`src/rtl/param_step_cpu_pkg.sv`:
```
// Shared opcodes and instruction-field helpers for the step CPU.
package param_step_cpu_pkg;

    localparam logic [3:0] OP_NOP  = 4'h0;
    localparam logic [3:0] OP_LDI  = 4'h1;
    localparam logic [3:0] OP_MOV  = 4'h2;
    localparam logic [3:0] OP_ADD  = 4'h3;
    localparam logic [3:0] OP_SUB  = 4'h4;
    localparam logic [3:0] OP_AND  = 4'h5;
    localparam logic [3:0] OP_XOR  = 4'h6;
    localparam logic [3:0] OP_INC  = 4'h7;
    localparam logic [3:0] OP_DEC  = 4'h8;
    localparam logic [3:0] OP_JMP  = 4'h9;
    localparam logic [3:0] OP_JZ   = 4'hA;
    localparam logic [3:0] OP_JNZ  = 4'hB;
    localparam logic [3:0] OP_JC   = 4'hC;
    localparam logic [3:0] OP_JNC  = 4'hD;
    localparam logic [3:0] OP_CALL = 4'hE;
    localparam logic [3:0] OP_RET  = 4'hF;

    function automatic int unsigned max_w(input int unsigned a, input int unsigned b);
        return (a > b) ? a : b;
    endfunction

    // Instruction layout, LSB first: imm, rs, rd, op.
    function automatic int unsigned rs_lsb(input int unsigned imm_w);
        return imm_w;
    endfunction

    function automatic int unsigned rd_lsb(input int unsigned rsel_w, input int unsigned imm_w);
        return imm_w + rsel_w;
    endfunction

    function automatic int unsigned op_lsb(input int unsigned rsel_w, input int unsigned imm_w);
        return imm_w + 2 * rsel_w;
    endfunction

endpackage

```
`src/rtl/cpu_alu.sv`:
```
// Combinational ALU for opcodes ADD..DEC; result, zero and carry/borrow.
module cpu_alu
    import param_step_cpu_pkg::*;
#(
    parameter int unsigned DATA_W = 4
) (
    input  logic [3:0]        op_i,
    input  logic [DATA_W-1:0] a_i,
    input  logic [DATA_W-1:0] b_i,
    output logic [DATA_W-1:0] result_o,
    output logic              zf_o,
    output logic              cf_o
);

    logic [DATA_W:0]   wide;
    logic [DATA_W-1:0] res;
    logic              cf;

    // Compute result and carry; the extra bit of 'wide' holds carry/borrow.
    always_comb begin
        res  = a_i;
        cf   = 1'b0;
        wide = '0;
        case (op_i)
            OP_ADD: begin
                wide = {1'b0, a_i} + {1'b0, b_i};
                res  = wide[DATA_W-1:0];
                cf   = wide[DATA_W];
            end
            OP_SUB: begin
                wide = {1'b0, a_i} - {1'b0, b_i};
                res  = wide[DATA_W-1:0];
                cf   = wide[DATA_W];
            end
            OP_AND: res = a_i & b_i;
            OP_XOR: res = a_i ^ b_i;
            OP_INC: begin
                res = a_i + DATA_W'(1);
                cf  = (res == '0);
            end
            OP_DEC: begin
                res = a_i - DATA_W'(1);
                cf  = &res;
            end
            default: ;
        endcase
    end

    assign result_o = res;
    assign cf_o     = cf;
    assign zf_o     = (res == '0);

endmodule

```
`src/rtl/param_step_cpu.sv`:
```
// Accumulator-style teaching CPU: register file, Z/C flags, return stack,
// one instruction per step pulse or continuous in run mode.
module param_step_cpu
    import param_step_cpu_pkg::*;
#(
    parameter int unsigned DATA_W      = 4,
    parameter int unsigned PC_W        = 4,
    parameter int unsigned NREGS       = 4,
    parameter int unsigned STACK_DEPTH = 2,
    localparam int unsigned RSEL_W     = $clog2(NREGS),
    localparam int unsigned IMM_W      = max_w(DATA_W, PC_W),
    localparam int unsigned INSTR_W    = 4 + 2 * RSEL_W + IMM_W,
    localparam int unsigned SP_W       = $clog2(STACK_DEPTH + 1)
) (
    input  logic                    clk,
    input  logic                    reset_n,
    input  logic                    step_req,
    input  logic                    run_mode,
    output logic [PC_W-1:0]         rom_addr,
    input  logic [INSTR_W-1:0]      rom_data,
    output logic [NREGS*DATA_W-1:0] regs_flat,
    output logic [PC_W-1:0]         pc,
    output logic                    zf,
    output logic                    cf,
    output logic                    halted,
    output logic                    fault,
    output logic [SP_W-1:0]         sp
);

    localparam int unsigned RD_LSB = rd_lsb(RSEL_W, IMM_W);
    localparam int unsigned RS_LSB = rs_lsb(IMM_W);
    localparam int unsigned OP_LSB = op_lsb(RSEL_W, IMM_W);
    localparam int unsigned STK_IW = (STACK_DEPTH > 1) ? $clog2(STACK_DEPTH) : 1;

    localparam logic [1:0] StIdle = 2'd0;
    localparam logic [1:0] StExec = 2'd1;
    localparam logic [1:0] StStop = 2'd2;

    logic [1:0]        state_q, state_d;
    logic [PC_W-1:0]   pc_q, pc_d;
    logic              zf_q, zf_d, cf_q, cf_d;
    logic              halted_q, halted_d, fault_q, fault_d;
    logic [SP_W-1:0]   sp_q;
    logic [DATA_W-1:0] regs_q  [NREGS];
    logic [PC_W-1:0]   stack_q [STACK_DEPTH];

    logic [3:0]        op;
    logic [RSEL_W-1:0] rd_idx, rs_idx;
    logic [IMM_W-1:0]  imm;
    logic [DATA_W-1:0] imm_data, opa, opb, alu_res, reg_wdata;
    logic [PC_W-1:0]   target, pc_inc;
    logic              alu_zf, alu_cf, reg_we, push, pop, take, sp_full;
    logic [SP_W-1:0]   sp_dec;
    logic [STK_IW-1:0] push_idx, pop_idx;

    assign op       = rom_data[OP_LSB +: 4];
    assign rd_idx   = rom_data[RD_LSB +: RSEL_W];
    assign rs_idx   = rom_data[RS_LSB +: RSEL_W];
    assign imm      = rom_data[IMM_W-1:0];
    // Immediate bits above the data/pc width are simply dropped.
    assign imm_data = imm[DATA_W-1:0];
    assign target   = imm[PC_W-1:0];
    assign opa      = regs_q[rd_idx];
    assign opb      = regs_q[rs_idx];
    assign pc_inc   = pc_q + PC_W'(1);
    assign sp_full  = (sp_q == SP_W'(STACK_DEPTH));
    assign sp_dec   = sp_q - SP_W'(1);
    assign push_idx = sp_q[STK_IW-1:0];
    assign pop_idx  = sp_dec[STK_IW-1:0];

    cpu_alu #(
        .DATA_W (DATA_W)
    ) u_alu (
        .op_i     (op),
        .a_i      (opa),
        .b_i      (opb),
        .result_o (alu_res),
        .zf_o     (alu_zf),
        .cf_o     (alu_cf)
    );

    // Sequencing and execute: all architectural updates resolved here, committed in EXEC.
    always_comb begin
        state_d   = state_q;
        pc_d      = pc_q;
        zf_d      = zf_q;
        cf_d      = cf_q;
        halted_d  = halted_q;
        fault_d   = fault_q;
        reg_we    = 1'b0;
        reg_wdata = alu_res;
        push      = 1'b0;
        pop       = 1'b0;
        take      = 1'b0;
        unique case (state_q)
            StIdle: begin
                if (run_mode || step_req) state_d = StExec;
            end
            StExec: begin
                state_d = StIdle;
                pc_d    = pc_inc;
                case (op)
                    OP_LDI: begin
                        reg_we    = 1'b1;
                        reg_wdata = imm_data;
                    end
                    OP_MOV: begin
                        reg_we    = 1'b1;
                        reg_wdata = opb;
                    end
                    OP_ADD, OP_SUB, OP_AND, OP_XOR, OP_INC, OP_DEC: begin
                        reg_we = 1'b1;
                        zf_d   = alu_zf;
                        cf_d   = alu_cf;
                    end
                    OP_JMP, OP_CALL: take = 1'b1;
                    OP_JZ:           take = zf_q;
                    OP_JNZ:          take = ~zf_q;
                    OP_JC:           take = cf_q;
                    OP_JNC:          take = ~cf_q;
                    OP_RET: begin
                        if (sp_q == '0) begin
                            pc_d    = pc_q;
                            fault_d = 1'b1;
                            state_d = StStop;
                        end else begin
                            pop  = 1'b1;
                            pc_d = stack_q[pop_idx];
                        end
                    end
                    default: ;
                endcase
                // Only taken transfers can halt; an untaken self-jump falls through.
                if (take) begin
                    if (target == pc_q) begin
                        pc_d     = pc_q;
                        halted_d = 1'b1;
                        state_d  = StStop;
                    end else if (op == OP_CALL && sp_full) begin
                        pc_d    = pc_q;
                        fault_d = 1'b1;
                        state_d = StStop;
                    end else begin
                        pc_d = target;
                        push = (op == OP_CALL);
                    end
                end
            end
            StStop: ;
            default: state_d = StIdle;
        endcase
    end

    // Architectural state and FSM registers.
    always_ff @(posedge clk or negedge reset_n) begin
        if (!reset_n) begin
            state_q  <= StIdle;
            pc_q     <= '0;
            zf_q     <= 1'b0;
            cf_q     <= 1'b0;
            halted_q <= 1'b0;
            fault_q  <= 1'b0;
        end else begin
            state_q  <= state_d;
            pc_q     <= pc_d;
            zf_q     <= zf_d;
            cf_q     <= cf_d;
            halted_q <= halted_d;
            fault_q  <= fault_d;
        end
    end

    // Register file write port.
    always_ff @(posedge clk or negedge reset_n) begin
        if (!reset_n) begin
            for (int r = 0; r < NREGS; r++) regs_q[r] <= '0;
        end else if (reg_we) begin
            regs_q[rd_idx] <= reg_wdata;
        end
    end

    // Return stack: push stores the return address at sp, pop reads sp-1.
    always_ff @(posedge clk or negedge reset_n) begin
        if (!reset_n) begin
            sp_q <= '0;
            for (int s = 0; s < STACK_DEPTH; s++) stack_q[s] <= '0;
        end else if (push) begin
            stack_q[push_idx] <= pc_inc;
            sp_q              <= sp_q + SP_W'(1);
        end else if (pop) begin
            sp_q <= sp_dec;
        end
    end

    for (genvar g = 0; g < NREGS; g++) begin : g_flat
        assign regs_flat[g*DATA_W +: DATA_W] = regs_q[g];
    end

    assign rom_addr = pc_q;
    assign pc       = pc_q;
    assign zf       = zf_q;
    assign cf       = cf_q;
    assign halted   = halted_q;
    assign fault    = fault_q;
    assign sp       = sp_q;

endmodule
```
`config.mk`:
```
export PLATFORM = asap7
export DESIGN_NAME = param_step_cpu
export DESIGN_NICKNAME = d
export VERILOG_FILES = /design/src/rtl/param_step_cpu_pkg.sv /design/src/rtl/cpu_alu.sv /design/src/rtl/param_step_cpu.sv
export SDC_FILE = /design/constraint.sdc
export NUM_CORES = 1
export LEC_CHECK = 0
export BUFFER_PORTS_ARGS = -buffer_cell BUFx4_ASAP7_75t_R
export CAP_MARGIN = 10
export CORE_UTILIZATION = 55
export CORNER = WC
export DETAILED_ROUTE_END_ITERATION = 8
export PLACE_DENSITY_LB_ADDON = 0.12
export SLEW_MARGIN = 0
export SYNTH_ARGS = -nofsm -noshare
export SYNTH_HDL_FRONTEND = slang
export SYNTH_HIERARCHICAL = 1
export SYNTH_MINIMUM_KEEP_SIZE = 0
export SYNTH_SLANG_ARGS = --single-unit
```
`constraint.sdc`:
```
# times in ps, capacitances in fF
create_clock -name clk -period 1125 [get_ports clk]
set_input_delay 281.25 -clock clk [delete_from_list [all_inputs] [get_ports clk]]
set_output_delay 281.25 -clock clk [all_outputs]
set_load 5 [all_outputs]
```
# Word level (Yosys, flattened, before mapping)
# Cells that the tools add are included.
# totals
reg_bits	36
mem_count	0
mem_bits_rw	0
inputBits	16
wordCells	124
out_inout_bits	30
romBits	0
latchBits	0
# op_classes
multipliers	0
reduce_logical	17
n_mux	49
bitwise	9
shift	0
n_div	0
order_cmp	6
eq_ne	23
add_sub_neg	7
# op_table
op	count
two-way mux 4 bit	15
== test 4 bit (second input constant)	8
one-hot mux 4 bit (6 select lines)	1
binary-select mux 4 bit (select 2 bit)	2
bitwise mux 16 bit	1
== test 4 x 3 -> 1 bit (second input constant)	4
two-way mux 2 bit	8
two-way mux 1 bit	15
adder 4 x 1 -> 4 bit (second input constant)	2
bitwise mux 8 bit	1
demux 4 bit (select 2 bit)	1
== test 4 x 2 -> 1 bit (second input constant)	2
zero test 4 bit	2
one-hot mux 4 bit (2 select lines)	1
AND reduction 4 bit	2
OR reduction 8 bit	1
>= comparator 3 bit (second input constant)	2
!= test 2 bit (second input constant)	3
NOT 2 -> 3 bit	2
one-hot mux 2 bit (3 select lines)	1
OR reduction 6 bit	1
adder 4 x 4 -> 5 bit	1
one-hot mux 1 bit (5 select lines)	1
subtractor 4 x 4 -> 5 bit	1
24 further kinds	33

# Longest topological paths before layout
# Gate-level depths: netlist of the first run.
# depth
ltp_word	9
depth_mapped	16
ltp_nobuf	13

# Cells and area by module
# The synthesis of the first run kept the hierarchy.
# by_module_without_submodules
module	cells_per_inst	area_each_um2	instances	seq_area_each_um2
param_step_cpu	286	36.960	1	13.647
cpu_alu	93	9.725	1	0.000

# Worst setup path after synthesis of the first run
# OpenSTA, ideal clock, no wires.
# synth_path
path_kind	input port to flip-flop
startpoint	input rom_data[7]
endpoint	register regs_q, in the netlist regs_flat[11]
arrival_time_ps	905.6
path_buffers	3
slack_ps	185.3
required_ps	1090.9
path_stages	15
setup_time_ps	34.1
path_cell_list	BUFx2 -> BUFx2 -> OA211x2 -> AO21x1 -> INVx1 -> FAx1 -> INVx1 -> FAx1 -> FAx1 -> OA211x2 -> OAI21x1 -> AO21x2 -> BUFx6f -> AO32x1 -> OA21x2
# synth_via
elab_chain_len	9
word_cells_on_any_way	19
classes_between	add/sub: 4; order compare: 2; mux: 9; bitwise: 3; reduce/logical: 1
# synth_lines
item	line_no	rtl
from (decl)	param_step_cpu.sv:20	input logic [INSTR_W-1:0] rom_data,
NOT 2 -> 3 bit (implied by the code) (*)	param_step_cpu.sv:63	assign opa = regs_q[rd_idx];
binary-select mux 4 bit (select 2 bit) (*)	param_step_cpu.sv:63	
two-way mux 4 bit (implied by the code) (*) (2 in series)	param_step_cpu.sv:63	
named net opa[1]	param_step_cpu.sv:50	logic [DATA_W-1:0] imm_data, opa, opb, alu_res, reg_wdata;
subtractor 4 x 1 -> 4 bit (tied with other cells)	cpu_alu.sv:42	res = a_i - DATA_W'(1);
one-hot mux 4 bit (6 select lines) (*)	cpu_alu.sv:24	case (op_i)
named net alu_res[3]	param_step_cpu.sv:50	
one-hot mux 4 bit (2 select lines)	param_step_cpu.sv:102	case (op)
two-way mux 4 bit (*)	param_step_cpu.sv:95	unique case (state_q)
bitwise mux 16 bit (*)	param_step_cpu.sv:178	regs_q[rd_idx] <= reg_wdata;
to (signal, indexed assignment)	param_step_cpu.sv:178	
to (decl)	param_step_cpu.sv:44	logic [DATA_W-1:0] regs_q [NREGS];
# The timed path passes the listed nets; every way through them passes the cells marked *. The select of a mux whose other input is x is not followed.
# A chain may end at the register's enable or synchronous reset.

# Worst setup path after layout of the first run
# Ends and elaborated chain as after synthesis.

==> results of run 1 <==
synth_stat cells (4+ instances only):
master	count	area, um^2
DFFASRHQNx1_ASAP7_75t_R	36	13.65
INVx1_ASAP7_75t_R	51	2.231
BUFx2_ASAP7_75t_R	18	1.312
FAx1_ASAP7_75t_R	4	0.8165
AND3x1_ASAP7_75t_R	6	0.5249
OR3x1_ASAP7_75t_R	18	1.575
OAI21x1_ASAP7_75t_R	15	1.750
AND4x2_ASAP7_75t_R	6	0.6998
AND2x2_ASAP7_75t_R	11	0.9623
OA21x2_ASAP7_75t_R	33	3.368
AO21x1_ASAP7_75t_R	26	2.274
XNOR2x2_ASAP7_75t_R	4	0.6415
NOR2x1_ASAP7_75t_R	18	1.575
NAND2x1_ASAP7_75t_R	50	4.374
XOR2x2_ASAP7_75t_R	11	1.764
OA211x2_ASAP7_75t_R	16	1.866
AO22x1_ASAP7_75t_R	5	0.6561
AO32x1_ASAP7_75t_R	5	0.5832
AO21x2_ASAP7_75t_R	5	0.5103
BUFx6f_ASAP7_75t_R	5	0.7290
AO221x1_ASAP7_75t_R	6	0.8748
metal layers:
metal | wire (um) | vias to the layer above | share of wire [%] | global-route usage, %
M7 | 0 | - | 0 | 0
M3 | 456 | 252 | 48 | 18.38
M6 | 0 | 0 | 0 | 0
M1 | - | 1348 | - | -
M4 | 101 | 40 | 11 | 2.389
M2 | 369 | 1961 | 39 | 22.98
M5 | 30 | 0 | 3.1 | 2.245
kinds of logic (layout without fill, tap and decap cells):
group | after synthesis | after routing | share of synthesized area [%]
other | 1 | 36 | 0.09369
XOR/XNOR | 15 | 15 | 5.153
buffers and inverters | 81 | 106 | 11.21
AO/OA/AOI/OAI | 118 | 118 | 27.58
flip-flops | 36 | 36 | 29.23
adder cells (fa/ha/maj) | 7 | 7 | 2.592
AND/OR/NAND/NOR | 121 | 121 | 24.14
stage by stage:
step	instances	utilization (%)	area (um^2)	total power [mW]
2_1_floorplan	414	-	48.22	0.04305
6_report	505	64.47	52.74	0.06518
4_1_cts	505	64.47	52.74	0.06546
3_3_place_gp	497	63.42	51.88	0.04552
5_1_grt	505	64.47	52.74	0.06733
3_5_place_dp	497	63.42	51.88	0.04566
cell type report:
cell class	instances	area, um^2
Clock buffer	7	0.7436
Tie cell	36	1.575
Clock inverter	1	0.1166
Sequential cell	36	13.65
Multi-Input combinational cell	261	27.76
Fill cell	472	29.06
Inverter	53	2.377
Tap cell	66	1.925
Timing Repair Buffer	45	4.593
flip-flops by register name, summed over array words and instances, names as in the netlist:
signal,cells
cf,1
sp,2
zf,1
pc,4
regs_flat,16
halted,1
stack_q,8
fault,1
state_q,2
worst min-delay path by stage:
stage                     cells after the start    end  slack [ps]
final                                         1  fault          79
after global routing                          1  fault          82
after CTS                                     1  fault          80
after detailed placement                      1  fault          82
after global placement                        1  fault          80
after floorplan                               1  fault          77
power by group:
group          leakage [nW]  switching, mW  total (mW)  internal (mW)
logic                   461         0.0104      0.0193        0.00845
clock network          14.4         0.0109      0.0203        0.00938
registers               107       0.000254      0.0256         0.0252
worst reg2reg max path, stage delays in order (launching register included):
cell	delay (ps)
DFFASRHQNx1_ASAP7_75t_R	128
NAND2x1_ASAP7_75t_R	32
OA211x2_ASAP7_75t_R	42
AO21x1_ASAP7_75t_R	51
INVx1_ASAP7_75t_R	56
FAx1_ASAP7_75t_R	44
INVx1_ASAP7_75t_R	28
FAx1_ASAP7_75t_R	45
FAx1_ASAP7_75t_R	70
OA211x2_ASAP7_75t_R	58
OAI21x1_ASAP7_75t_R	13
AO21x2_ASAP7_75t_R	35
AO32x1_ASAP7_75t_R	54
OA21x2_ASAP7_75t_R	41
==> results, run 1 <==
- Measured along the y axis, the die boundary spans ~11 um.
- The highest-delay cell along the critical path is FAx1_ASAP7_75t_R.
- For this run, the post-layout net count is between 400 and 500.
- Data arrives at the worst endpoint at 899 ps.
- In this design, the largest share of critical-path delay is due to compound AO/OA/AOI/OAI gates.
- The proportion of synthesized chip area in sequential cells is 29.23%.
- After legalization and detailed placement, the total HPWL measured 738.5 um.
- The region available for standard cell placement spans 81.79 um^2.
- TritonCTS built the clock tree.
- The number of remaining DRC errors is 0.
- Counting every sink on the clock net gives 36.
- The beginning of the worst register-to-register path is regs_flat[9].
- The antenna diode count is 0.
- The count of buffering cells on the critical path with inverters included is 3.
- Data on the critical path is required at its endpoint by 1176 ps.
- The setup slack of the worst register-to-register path is 402 ps.
- The overall die area is 125.7 um^2.
- The largest net degree at the start of global routing is 37.
- The terminus of the critical flop-to-flop path is regs_flat[11].
- In this run the tightest slew margin relative to its limit is 47.91%.
- The total via count in the routed design is 3,601.
- In this run the tool buffered the top-level ports with 45 buffer cells.
- The synthesized area divided by synthesized cell count is about 0.12 um^2.
- The most common cell after layout, fill and taps aside is INVx1_ASAP7_75t_R.
- The number of buffers created by CTS is 5.
- The critical path starts at rom_data[7].
- The total iterations of the first detailed-routing run is 4.
- The total length of routed wires is 958 um.
- The Yosys warning count is 33.
- After clock tree synthesis, the setup repair step added 0 buffers.
- For the finished layout, the period the worst path requires is about 850 ps.
- The gate count after technology mapping is 379.
- The delay contributed by the slowest stage of the critical path is 70 ps.
- The count of endpoints failing hold in the final timing report is 0.
- The endpoint kind of the worst setup timing path is a flip-flop.
- The worst min-delay path class is flip-flop to flip-flop.
- The congestion estimate from routability-driven global placement came to just over 0.6.
- Counting stages on the worst path, the most repeated cell is FAx1_ASAP7_75t_R.
- The power density normalized to cell area is 1236 nW/um^2.
- For this run, the total global-route usage over all layers was measured as 9.418%.
- The master cell of the clock root buffer is BUFx2_ASAP7_75t_R.
- Clock latency on the worst-skew pair, taken at its later pin, is 80 ps.
- The largest driver fanout on the critical path is 19.
- 46 I/O pins were placed.
- The flow ran to the end, and the final reports show no timing, DRC or antenna violations.
- The first global-routing pass estimated 1527 um of wire.
- The category of the most critical setup path is primary input to flip-flop.
- In this run the number of cells on the critical path is 14.
- After synthesis the cells add up to around 47 um^2.
- After routing, the total negative slack on setup checks comes to 0 ps.
- After floorplanning, the core was divided into 33 placement rows.
- The number of resized instances in the post-cts repair step is 0.
- The number of hold buffers added after CTS was 0.
- Summed over all cells, the static leakage comes to 582.7 nW.
- The critical path goes through BUFx4 -> NAND2x1 -> OA211x2 -> AO21x1 -> INVx1 -> FAx1 -> INVx1 -> FAx1 -> FAx1 -> OA211x2 -> OAI21x1 -> AO21x2 -> AO32x1 -> OA21x2.
- After detailed routing, the average wire length per cell comes to approximately 1.9 um.
- The max-cap check violation count is 0.
- The number of levels the H-tree was split into is 2.
- The via count of the first global-routing pass is around 3.2k.
- Measured along the x axis, the die boundary spans 11.21 um.
- The pre-CTS worst setup slack is 195.7 ps.
- The worst hold path startpoint is fault.
- The fraction of layout instances using a drive strength above 1 is 33.94%.
- The initial core utilization is 57.08%.
- The number of cells on the worst reg-to-reg path is 13.
- Between clock sinks in the finished design, the worst skew comes to approximately 8.2 ps.
- The achievable frequency is between 1 and 1.5 GHz.
- The setup-violating endpoint count in the final report is 0.
- Dividing the final minimum period by the clock period gives around three quarters.
- The smallest hold slack is a little under 80 ps.
- The critical path ends at regs_flat[11].
- The transition at the pin with the smallest max-transition slack is 166.7 ps.
- The unique cell type count in the Yosys netlist is 40.
- STA classifies the critical path startpoint as a primary input.
- The share of flip-flops with an asynchronous set or reset is 100.0%.
- Once detail routing completed, the nets flagged for antenna violations numbered 0.
- For this run, the leading register cell type out of synthesis is DFFASRHQNx1_ASAP7_75t_R.
- Setup repair after global routing left no endpoint under its margin.
- The register bit count reported by yosys is 36.
- The detailed router's first-iteration violation count is 99.
- The overflow left after global routing is 0.
- The buffer depth of the longest clock path is 2.
- The area growth from synthesis to layout is 12.96%.
- In the layout the commonest cells are INVx1_ASAP7_75t_R, NAND2x1_ASAP7_75t_R, BUFx4_ASAP7_75t_R.
- Using the TritonRoute via totals, the vias-per-cell ratio works out to 7.131.
- The count of pins over their slew limit is 0.
- The clock-pin transition on the worst setup and hold timing paths is 59 ps.
- Across the VDD grid, the largest voltage drop is 536.0 uV.
- Once routing completed, OpenROAD measured the worst setup slack at 276.7 ps.
Note: power is estimated with default switching activity, not from simulation.
==> inputs of run 2 (changes only) <==
--- a/config.mk
+++ b/config.mk
@@ -7,7 +7,7 @@
 export LEC_CHECK = 0
 export BUFFER_PORTS_ARGS = -buffer_cell BUFx4_ASAP7_75t_R
 export CAP_MARGIN = 10
-export CORE_UTILIZATION = 55
+export CORE_UTILIZATION = 53
 export CORNER = WC
 export DETAILED_ROUTE_END_ITERATION = 8
 export PLACE_DENSITY_LB_ADDON = 0.12
==> constraint.sdc (replaced) <==
# times in ps, capacitances in fF
create_clock -name clk -period 720 [get_ports clk]
set_input_delay 180 -clock clk [delete_from_list [all_inputs] [get_ports clk]]
set_output_delay 180 -clock clk [all_outputs]
set_load 5 [all_outputs]
==> run 2 against run 1 <==
  * Sequential power grew 56%
  * Non-clock buffer count grew 22
  * Hold slack got worse by 0.21 ps
  * Largest power group unchanged
==> results, run 2 (same netlist as run 1, synthesis figures left out) <==
- The run finished with clean final reports.
- The clock skew is 8.386 ps (+0.1715 ps).
- The global-route total usage across every layer is 9.423% (about the same).
- The source-to-sink clock delay at the later pin of the worst-skew pair came to 82 ps (+3 ps).
- In the layout the commonest cells are INVx1_ASAP7_75t_R, NAND2x1_ASAP7_75t_R, BUFx4_ASAP7_75t_R.
- The number of levels the H-tree was split into is 2 (unchanged).
- The total number of placement rows was 34 (+3.0%).
- The signal on the critical path passes through BUFx4 -> NAND2x1 -> OA211x2 -> AO21x1 -> NAND2x2 -> FAx1 -> INVx1 -> FAx1 -> FAx1 -> OA211x2 -> OAI21x1 -> AO21x2 -> AO32x1 -> OA21x2.
- The die outline width was 11.39 um (+1.5%).
- The worst hold path startpoint is fault.
- The total length of routed wires is 985 um (+2.8%).
- The filler cell count is 509 (+7.8%).
- The buffer depth of the longest clock path is 2 (unchanged).
- The number of buffers created by CTS is 5 (unchanged).
- The detail-routed via count per cell is 6.975 (-2.2%).
- The setup-violating endpoint count in the final report was 0 (unchanged).
- The logic depth of the worst register-to-register path came to 13 (unchanged).
- The number of sinks handled by clock tree synthesis came to 36 (unchanged).
- The setup slack of the worst register-to-register path is 32 ps (-370 ps).
- For hold timing, the worst endpoint is fault.
- The wire length of the first global-routing pass came to 1559 um (+2.1%).
- The post-layout net count is 480 (+4.8%).
- The count of endpoints failing hold in the final timing report is 0 (unchanged).
- The count of pins over their slew limit is 0 (unchanged).
- The cell total after placement was 521 (+4.8%).
- Setup repair after global routing left no endpoint under its margin.
- The HPWL after detailed placement is 770.2 um (+4.3%).
- The M3 routed wirelength is 483 um (+5.9%).
- The cell family contributing the most delay on the critical path is compound AO/OA/AOI/OAI gates.
- The library cell used most frequently in the layout, excluding fill and tap cells, is INVx1_ASAP7_75t_R.
- The count of buffering cells on the critical path with inverters included is 2 (-1).
- The area of all placed cells without fillers is 54.38 um^2 (+3.1%).
- The antenna violation net count after detailed routing was 0 (unchanged).
- The area growth from synthesis to layout is 16.49%.
- TritonCTS built the clock tree.
- The fraction of layout instances using a drive strength above 1 is 37.74% (+3.8 points).
- The required time of the critical path is 774 ps (-402 ps).
- The overall die height came to 11.39 um (+1.5%).
- The flip-flop count of the largest register after layout came to 16 (unchanged).
- STA classifies the critical path endpoint as a flip-flop.
- The worst-case headroom to the max-slew limit is 47.41% (-0.50 points).
- The clock-pin transition on the worst setup and hold timing paths came to 59 ps (about the same).
- On the critical path, the stage with the largest delay is an instance of FAx1_ASAP7_75t_R.
- The max-cap check violation count is 0 (unchanged).
- The top metal layer carrying routed signals is M5.
- The number of buffers added to fix hold violations after cts came to 0 (unchanged).
- The routability-driven placement congestion ratio is 0.5872 (-4.1%).
- The summed negative setup slack over all endpoints is 0 ps (unchanged).
- The count of cells along the worst hold path came to 1 (unchanged).
- The placeable core area was 85.76 um^2 (+4.8%).
- The transition at the pin with the smallest max-transition slack was 168.3 ps (+1.593 ps).
- The worst hold path belongs to the class flip-flop to flip-flop.
- The achievable frequency is 1.427 GHz.
- The initial core utilization is 54.44% (-2.6 points).
- The largest driver fanout on the critical path was 11 (-8).
- The post-CTS setup buffer count is 0 (unchanged).
- The cell that appears most often on the critical path is FAx1_ASAP7_75t_R.
- The beginning of the worst register-to-register path is regs_flat[8].
- The share of the cycle needed by the critical path after routing is between 90 and 100%.
- The number of resized instances in the post-cts repair step was 0 (unchanged).
- The M2 routed wirelength after detailed routing is 381 um (+3.3%).
- The total iterations of the first detailed-routing run came to 5 (+1).
- The peak supply drop is 680.9 uV (+27%).
- The footprint of the flip-flops and latches is 13.65 um^2 (unchanged).
- The critical path arrival is 754 ps (-145 ps).
- The area of the multi-input gates is 27.83 um^2 (+0.26%).
- The delay contributed by the slowest stage of the critical path came to 76 ps (+6 ps).
- The antenna diode count is 0 (unchanged).
- The detailed router's first-iteration violation count is 68 (-31%).
- The count of placed standard cells in the final layout, fillers left out was 529 (+4.8%).
- The largest net degree at the start of global routing is 37 (unchanged).
- The master cell of the clock root buffer is BUFx2_ASAP7_75t_R.
- The total of buffers placed on input and output ports came to 45 (unchanged).
- The sum of M4 wire segment lengths after detailed routing is 94 um (-6.9%).
- The power density normalized to cell area is 1858 nW/um^2 (+50%).
- The area after detailed placement is 53.65 um^2 (+3.4%).
- The category of the most critical setup path is primary input to flip-flop.
- The smallest hold slack is 78.93 ps (-0.2117 ps).
- The terminus of the critical flop-to-flop path is regs_flat[11].
- The number of remaining DRC errors came to 0 (unchanged).
- The static power due to leakage is 604.9 nW (+3.8%).
- The via count of the first global-routing pass is 3,282 (+2.4%).
- The number of top-level pins is 46 (unchanged).
- The average wire per cell in the routed design is 1.862 um (-1.8%).
- The type of element launching the critical path is a primary input.
- The total via count in the routed design came to 3,690 (+2.5%).
- The overall die area is 129.6 um^2 (+3.1%).
- The overflow left after global routing came to 0 (unchanged).
- The worst path needs between 700 and 800 ps of the cycle, external delays included.
-- run 2: report_power, final --
group	leakage [nW]	switching, mW	internal [mW]	total, mW
combinational	486	0.0171	0.0148	0.0324
sequential	107	0.000388	0.0394	0.0399
clock	11.4	0.0174	0.0112	0.0287
total	605	0.0350	0.0655	0.101
-- run 2: worst max-delay path by stage --
stage	start	slack (ps)	cells after the start	endpoint
2_1_floorplan	rom_data[7]	-59	16	regs_flat[11]
3_3_place_gp	rom_data[7]	-64	14	regs_flat[7]
3_5_place_dp	rom_data[7]	-65	14	regs_flat[11]
4_1_cts	rom_data[7]	26	14	regs_flat[11]
5_1_grt	rom_data[7]	7	14	regs_flat[7]
6_report	rom_data[7]	19	14	regs_flat[7]
-- run 2: stage by stage --
step	total power [mW]	setup WS (ps)	utilization [%]
2_1_floorplan	0.06779	-58.94	-
3_3_place_gp	0.07316	-63.96	62.56
3_5_place_dp	0.07344	-65.38	62.56
4_1_cts	0.1014	25.65	63.41
5_1_grt	0.1042	6.672	63.41
6_report	0.1010	19.21	63.41
-- run 2: area by class of cell --
type                    count  area share [%]
flip-flops and latches     36           25.09
clock inverters             2          0.2949
multi-input cells         261           51.18
inverters                  53           4.424
well taps                  68           3.646
tie cells                  36           2.895
clock buffers               6           1.046
repair buffers             67           11.42
-- run 2: metal layers --
metal / GRT usage [%] / up-vias
M7: 0 / -
M6: 0 / 0
M5: 2.020 / 0
M4: 2.427 / 34
M3: 18.64 / 241
M2: 22.84 / 2023
M1: - / 1392
-- run 2: worst reg2reg max path, stage delays in order, from the launching register on --
cell	delay, ps
DFFASRHQNx1_ASAP7_75t_R	126
NAND2x1_ASAP7_75t_R	32
OA211x2_ASAP7_75t_R	42
AO21x1_ASAP7_75t_R	39
NAND2x2_ASAP7_75t_R	20
FAx1_ASAP7_75t_R	33
INVx1_ASAP7_75t_R	30
FAx1_ASAP7_75t_R	55
FAx1_ASAP7_75t_R	76
OA211x2_ASAP7_75t_R	59
OAI21x1_ASAP7_75t_R	14
AO21x2_ASAP7_75t_R	35
AO32x1_ASAP7_75t_R	61
OA21x2_ASAP7_75t_R	43
==> inputs of run 3 (changes only) <==
==> constraint.sdc (replaced) <==
# times in ps, capacitances in fF
create_clock -name clk -period 639 [get_ports clk]
set_input_delay 159.75 -clock clk [delete_from_list [all_inputs] [get_ports clk]]
set_output_delay 159.75 -clock clk [all_outputs]
set_load 5 [all_outputs]
==> run 3 against run 2 <==
  * Sequential power is 13% higher
  * Critical path type is now flip-flop to flip-flop
  * Register-to-register slack worse by 28 ps
  * Clock-buffer cell count is 1 higher
  * Highest routed layer unchanged
==> results, run 3 (same netlist as run 1, synthesis figures left out) <==
- The static power due to leakage was 653.5 nW (+8.0%).
- The required time of the critical path is 694 ps (-79 ps).
- The die outline width is 11.39 um (unchanged).
- The total of buffers placed on input and output ports is 45 (unchanged).
- The detailed router's first-iteration violation count is 100 (+47%).
- The area of the multi-input gates is 27.85 um^2 (about the same).
- The overall die height is 11.39 um (unchanged).
- After layout, the worst path uses 99.34% of the clock period.
- The via count of the first global-routing pass was 3,427 (+4.4%).
- The number of top-level pins is 46 (unchanged).
- The clock skew is 8.565 ps (+0.1793 ps).
- The TritonCTS clock tree is built.
- The total iterations of the first detailed-routing run is 4 (-1).
- The total number of placement rows is 34 (unchanged).
- The flip-flop count of the largest register after layout is 16 (unchanged).
- The HPWL after detailed placement is 776.8 um (+0.86%).
- The proportion of power drawn by combinational gates came to 33.3% (+1.2 points).
- The category of the most critical setup path is flip-flop to flip-flop.
- The largest net degree at the start of global routing came to 37 (unchanged).
- The fraction of layout instances using a drive strength above 1 is 42.01% (+4.3 points).
- The total via count in the routed design is 3,743 (+1.4%).
- The cell that appears most often on the critical path is FAx1_ASAP7_75t_R.
- The setup-violating endpoint count in the final report is 0 (unchanged).
- The library cell used most frequently in the layout, excluding fill and tap cells, is BUFx2_ASAP7_75t_R.
- The routability-driven placement congestion ratio is 0.5940 (+1.2%).
- Setup repair after global routing could not meet its margin everywhere.
- The number of levels the H-tree was split into came to 2 (unchanged).
- The placeable core area is 85.76 um^2 (unchanged).
- The antenna violation net count after detailed routing was 0 (unchanged).
- The type of element launching the critical path is a flip-flop.
- The master cell of the clock root buffer is BUFx2_ASAP7_75t_R.
- The buffer depth of the longest clock path is 2 (unchanged).
- The source-to-sink clock delay at the later pin of the worst-skew pair is 80 ps (-2 ps).
- The footprint of the flip-flops and latches is 13.65 um^2 (unchanged).
- The overall die area came to 129.6 um^2 (unchanged).
- The area after detailed placement is 55.21 um^2 (+2.9%).
- The critical path arrival was 690 ps (-64 ps).
- The area of all placed cells without fillers is 56.48 um^2 (+3.9%).
- The clock-pin transition on the worst setup and hold timing paths is 56 ps (-3 ps).
- The portion of total power attributed to the clock network is 26.9% (-1.5 points).
- The peak supply drop is 1031 uV (+51%).
- The clock period minus worst slack is 634.8 ps.
- The critical path goes through NAND2x1 -> OA211x2 -> AO21x1 -> NAND2x2 -> FAx1 -> INVx1 -> FAx1 -> FAx1 -> OA211x2 -> OAI21x1 -> AO21x2 -> BUFx2 -> NOR3x2 -> OA21x2.
- The achievable frequency is around 1.6 GHz.
- The total power consumption of the routed design is 112.8 uW (+12%).
- The worst min-delay path class is flip-flop to flip-flop.
- The wire length of the first global-routing pass is 1601 um (+2.7%).
- The largest driver fanout on the critical path is 3 (-8).
- The global-route total usage across every layer was 9.699% (+0.28 points).
- In the layout the commonest cells are BUFx2_ASAP7_75t_R, NAND2x1_ASAP7_75t_R, INVx1_ASAP7_75t_R.
- The internal portion of total power came to 74.24 uW (+13%).
- The count of endpoints failing hold in the final timing report is 0 (unchanged).
- The part of the total power dissipated in sequential elements is 39.9% (+0.4 points).
- The number of buffers created by CTS was 5 (unchanged).
- The initial core utilization is 54.44% (unchanged).
- The antenna diode count came to 0 (unchanged).
- The switching share of power is 33.61% (-1.0 points).
- The flow ran to the end, and the final reports show no timing, DRC or antenna violations.
- The power density normalized to cell area is 1997 nW/um^2 (+7.5%).
- The transition at the pin with the smallest max-transition slack is 178.4 ps (+10.13 ps).
- The highest-delay cell along the critical path is DFFASRHQNx1_ASAP7_75t_R.
- The number of remaining DRC errors is 0 (unchanged).
- The core occupancy in the finished layout is 65.86% (+2.4 points).
- The count of pins over their slew limit is 0 (unchanged).
- The smallest hold slack is 78.84 ps (-0.09450 ps).
- The average wire per cell in the routed design is 1.781 um (-4.4%).
- The max-cap check violation count is 0 (unchanged).
- The net switching power is 37.91 uW (+8.4%).
- STA classifies the critical path endpoint as a flip-flop.
- The delay contributed by the slowest stage of the critical path came to 121 ps (+45 ps).
- The detail-routed via count per cell came to 6.732 (-3.5%).
- Compared with the post-synthesis result, the final layout area differs by 20.99%.
- The post-layout net count is 507 (+5.6%).
- The number of sinks handled by clock tree synthesis is 36 (unchanged).
- The overflow left after global routing is 0 (unchanged).
- The filler cell count was 483 (-5.1%).
- The total length of routed wires is 990 um (+0.51%).
- The worst-case headroom to the max-slew limit is 44.25% (-3.2 points).
## run 3: cell count changes in the layout (fill, tap and decap cells not counted), sizes merged
cell,delta
INV,-1
BUF,+28
## run 3: layout make-up
type	instances	share of cell area, %
Tap cell	68	3.511
Clock buffer	7	1.084
Inverter	53	4.337
Clock inverter	1	0.1549
Sequential cell	36	24.16
Tie cell	36	2.788
Multi-Input combinational cell	261	49.30
Timing Repair Buffer	94	14.66
## run 3: stage by stage
stage          TNS [ps]  setup WS [ps]  instances
2_1_floorplan    -911.0         -117.2        414
3_3_place_gp      -1189         -112.1        542
3_5_place_dp      -1239         -118.3        542
4_1_cts               0         0.4313        553
5_1_grt          -94.81         -20.76        556
6_report              0          4.215        556
## run 3: path summary, 6_finish.rpt
check	from	to	slack (ps)	cells after the start
worst max-delay path	regs_flat[8]	zf	4	14
max in group asynchronous	reset_n	regs_flat[11]	497	1
worst min register to register	fault	fault	79	1
worst min-delay path	fault	fault	79	1
worst max register to register	regs_flat[8]	zf	4	14
min in group asynchronous	reset_n	cf	94	1
## run 3: what timing repair did
action                                  in CTS  in global routing
endpoints found under the setup margin       8                  8
resized for setup                            6                  1
pin swaps                                    7                  2
hold buffers                                 0                  0
cloned                                       0                  0
setup buffers                                3                  3
## run 3: power groups by stage
| stage | Sequential [mW] | Clock (mW) | Combinational [mW] |
|---|---|---|---|
| finish | 0.0450 | 0.0303 | 0.0375 |
| global route | 0.0450 | 0.0321 | 0.0394 |
| CTS | 0.0450 | 0.0307 | 0.0368 |
| detailed placement | 0.0465 | 0 | 0.0365 |
| global placement | 0.0465 | 0 | 0.0363 |
| floorplan | 0.0464 | 0 | 0.0300 |
## run 3: metal layers
layer / vias to the layer above / track usage [%] / wire [um]
M1: 1446 / - / -
M2: 2000 / 24.14 / 371
M3: 266 / 18.89 / 476
M4: 31 / 2.268 / 112
M5: 0 / 2.020 / 30
M6: 0 / 0 / 0
M7: - / 0 / 0
## run 3: worst max-delay path: cells and delay by family, from the launching register on
family | cells | cell delay [ps]
AO/OA/AOI/OAI | 6 | 216
adder cells (fa/ha/maj) | 3 | 147
buffers and inverters | 2 | 62
flip-flops | 1 | 121
AND/OR/NAND/NOR | 3 | 65
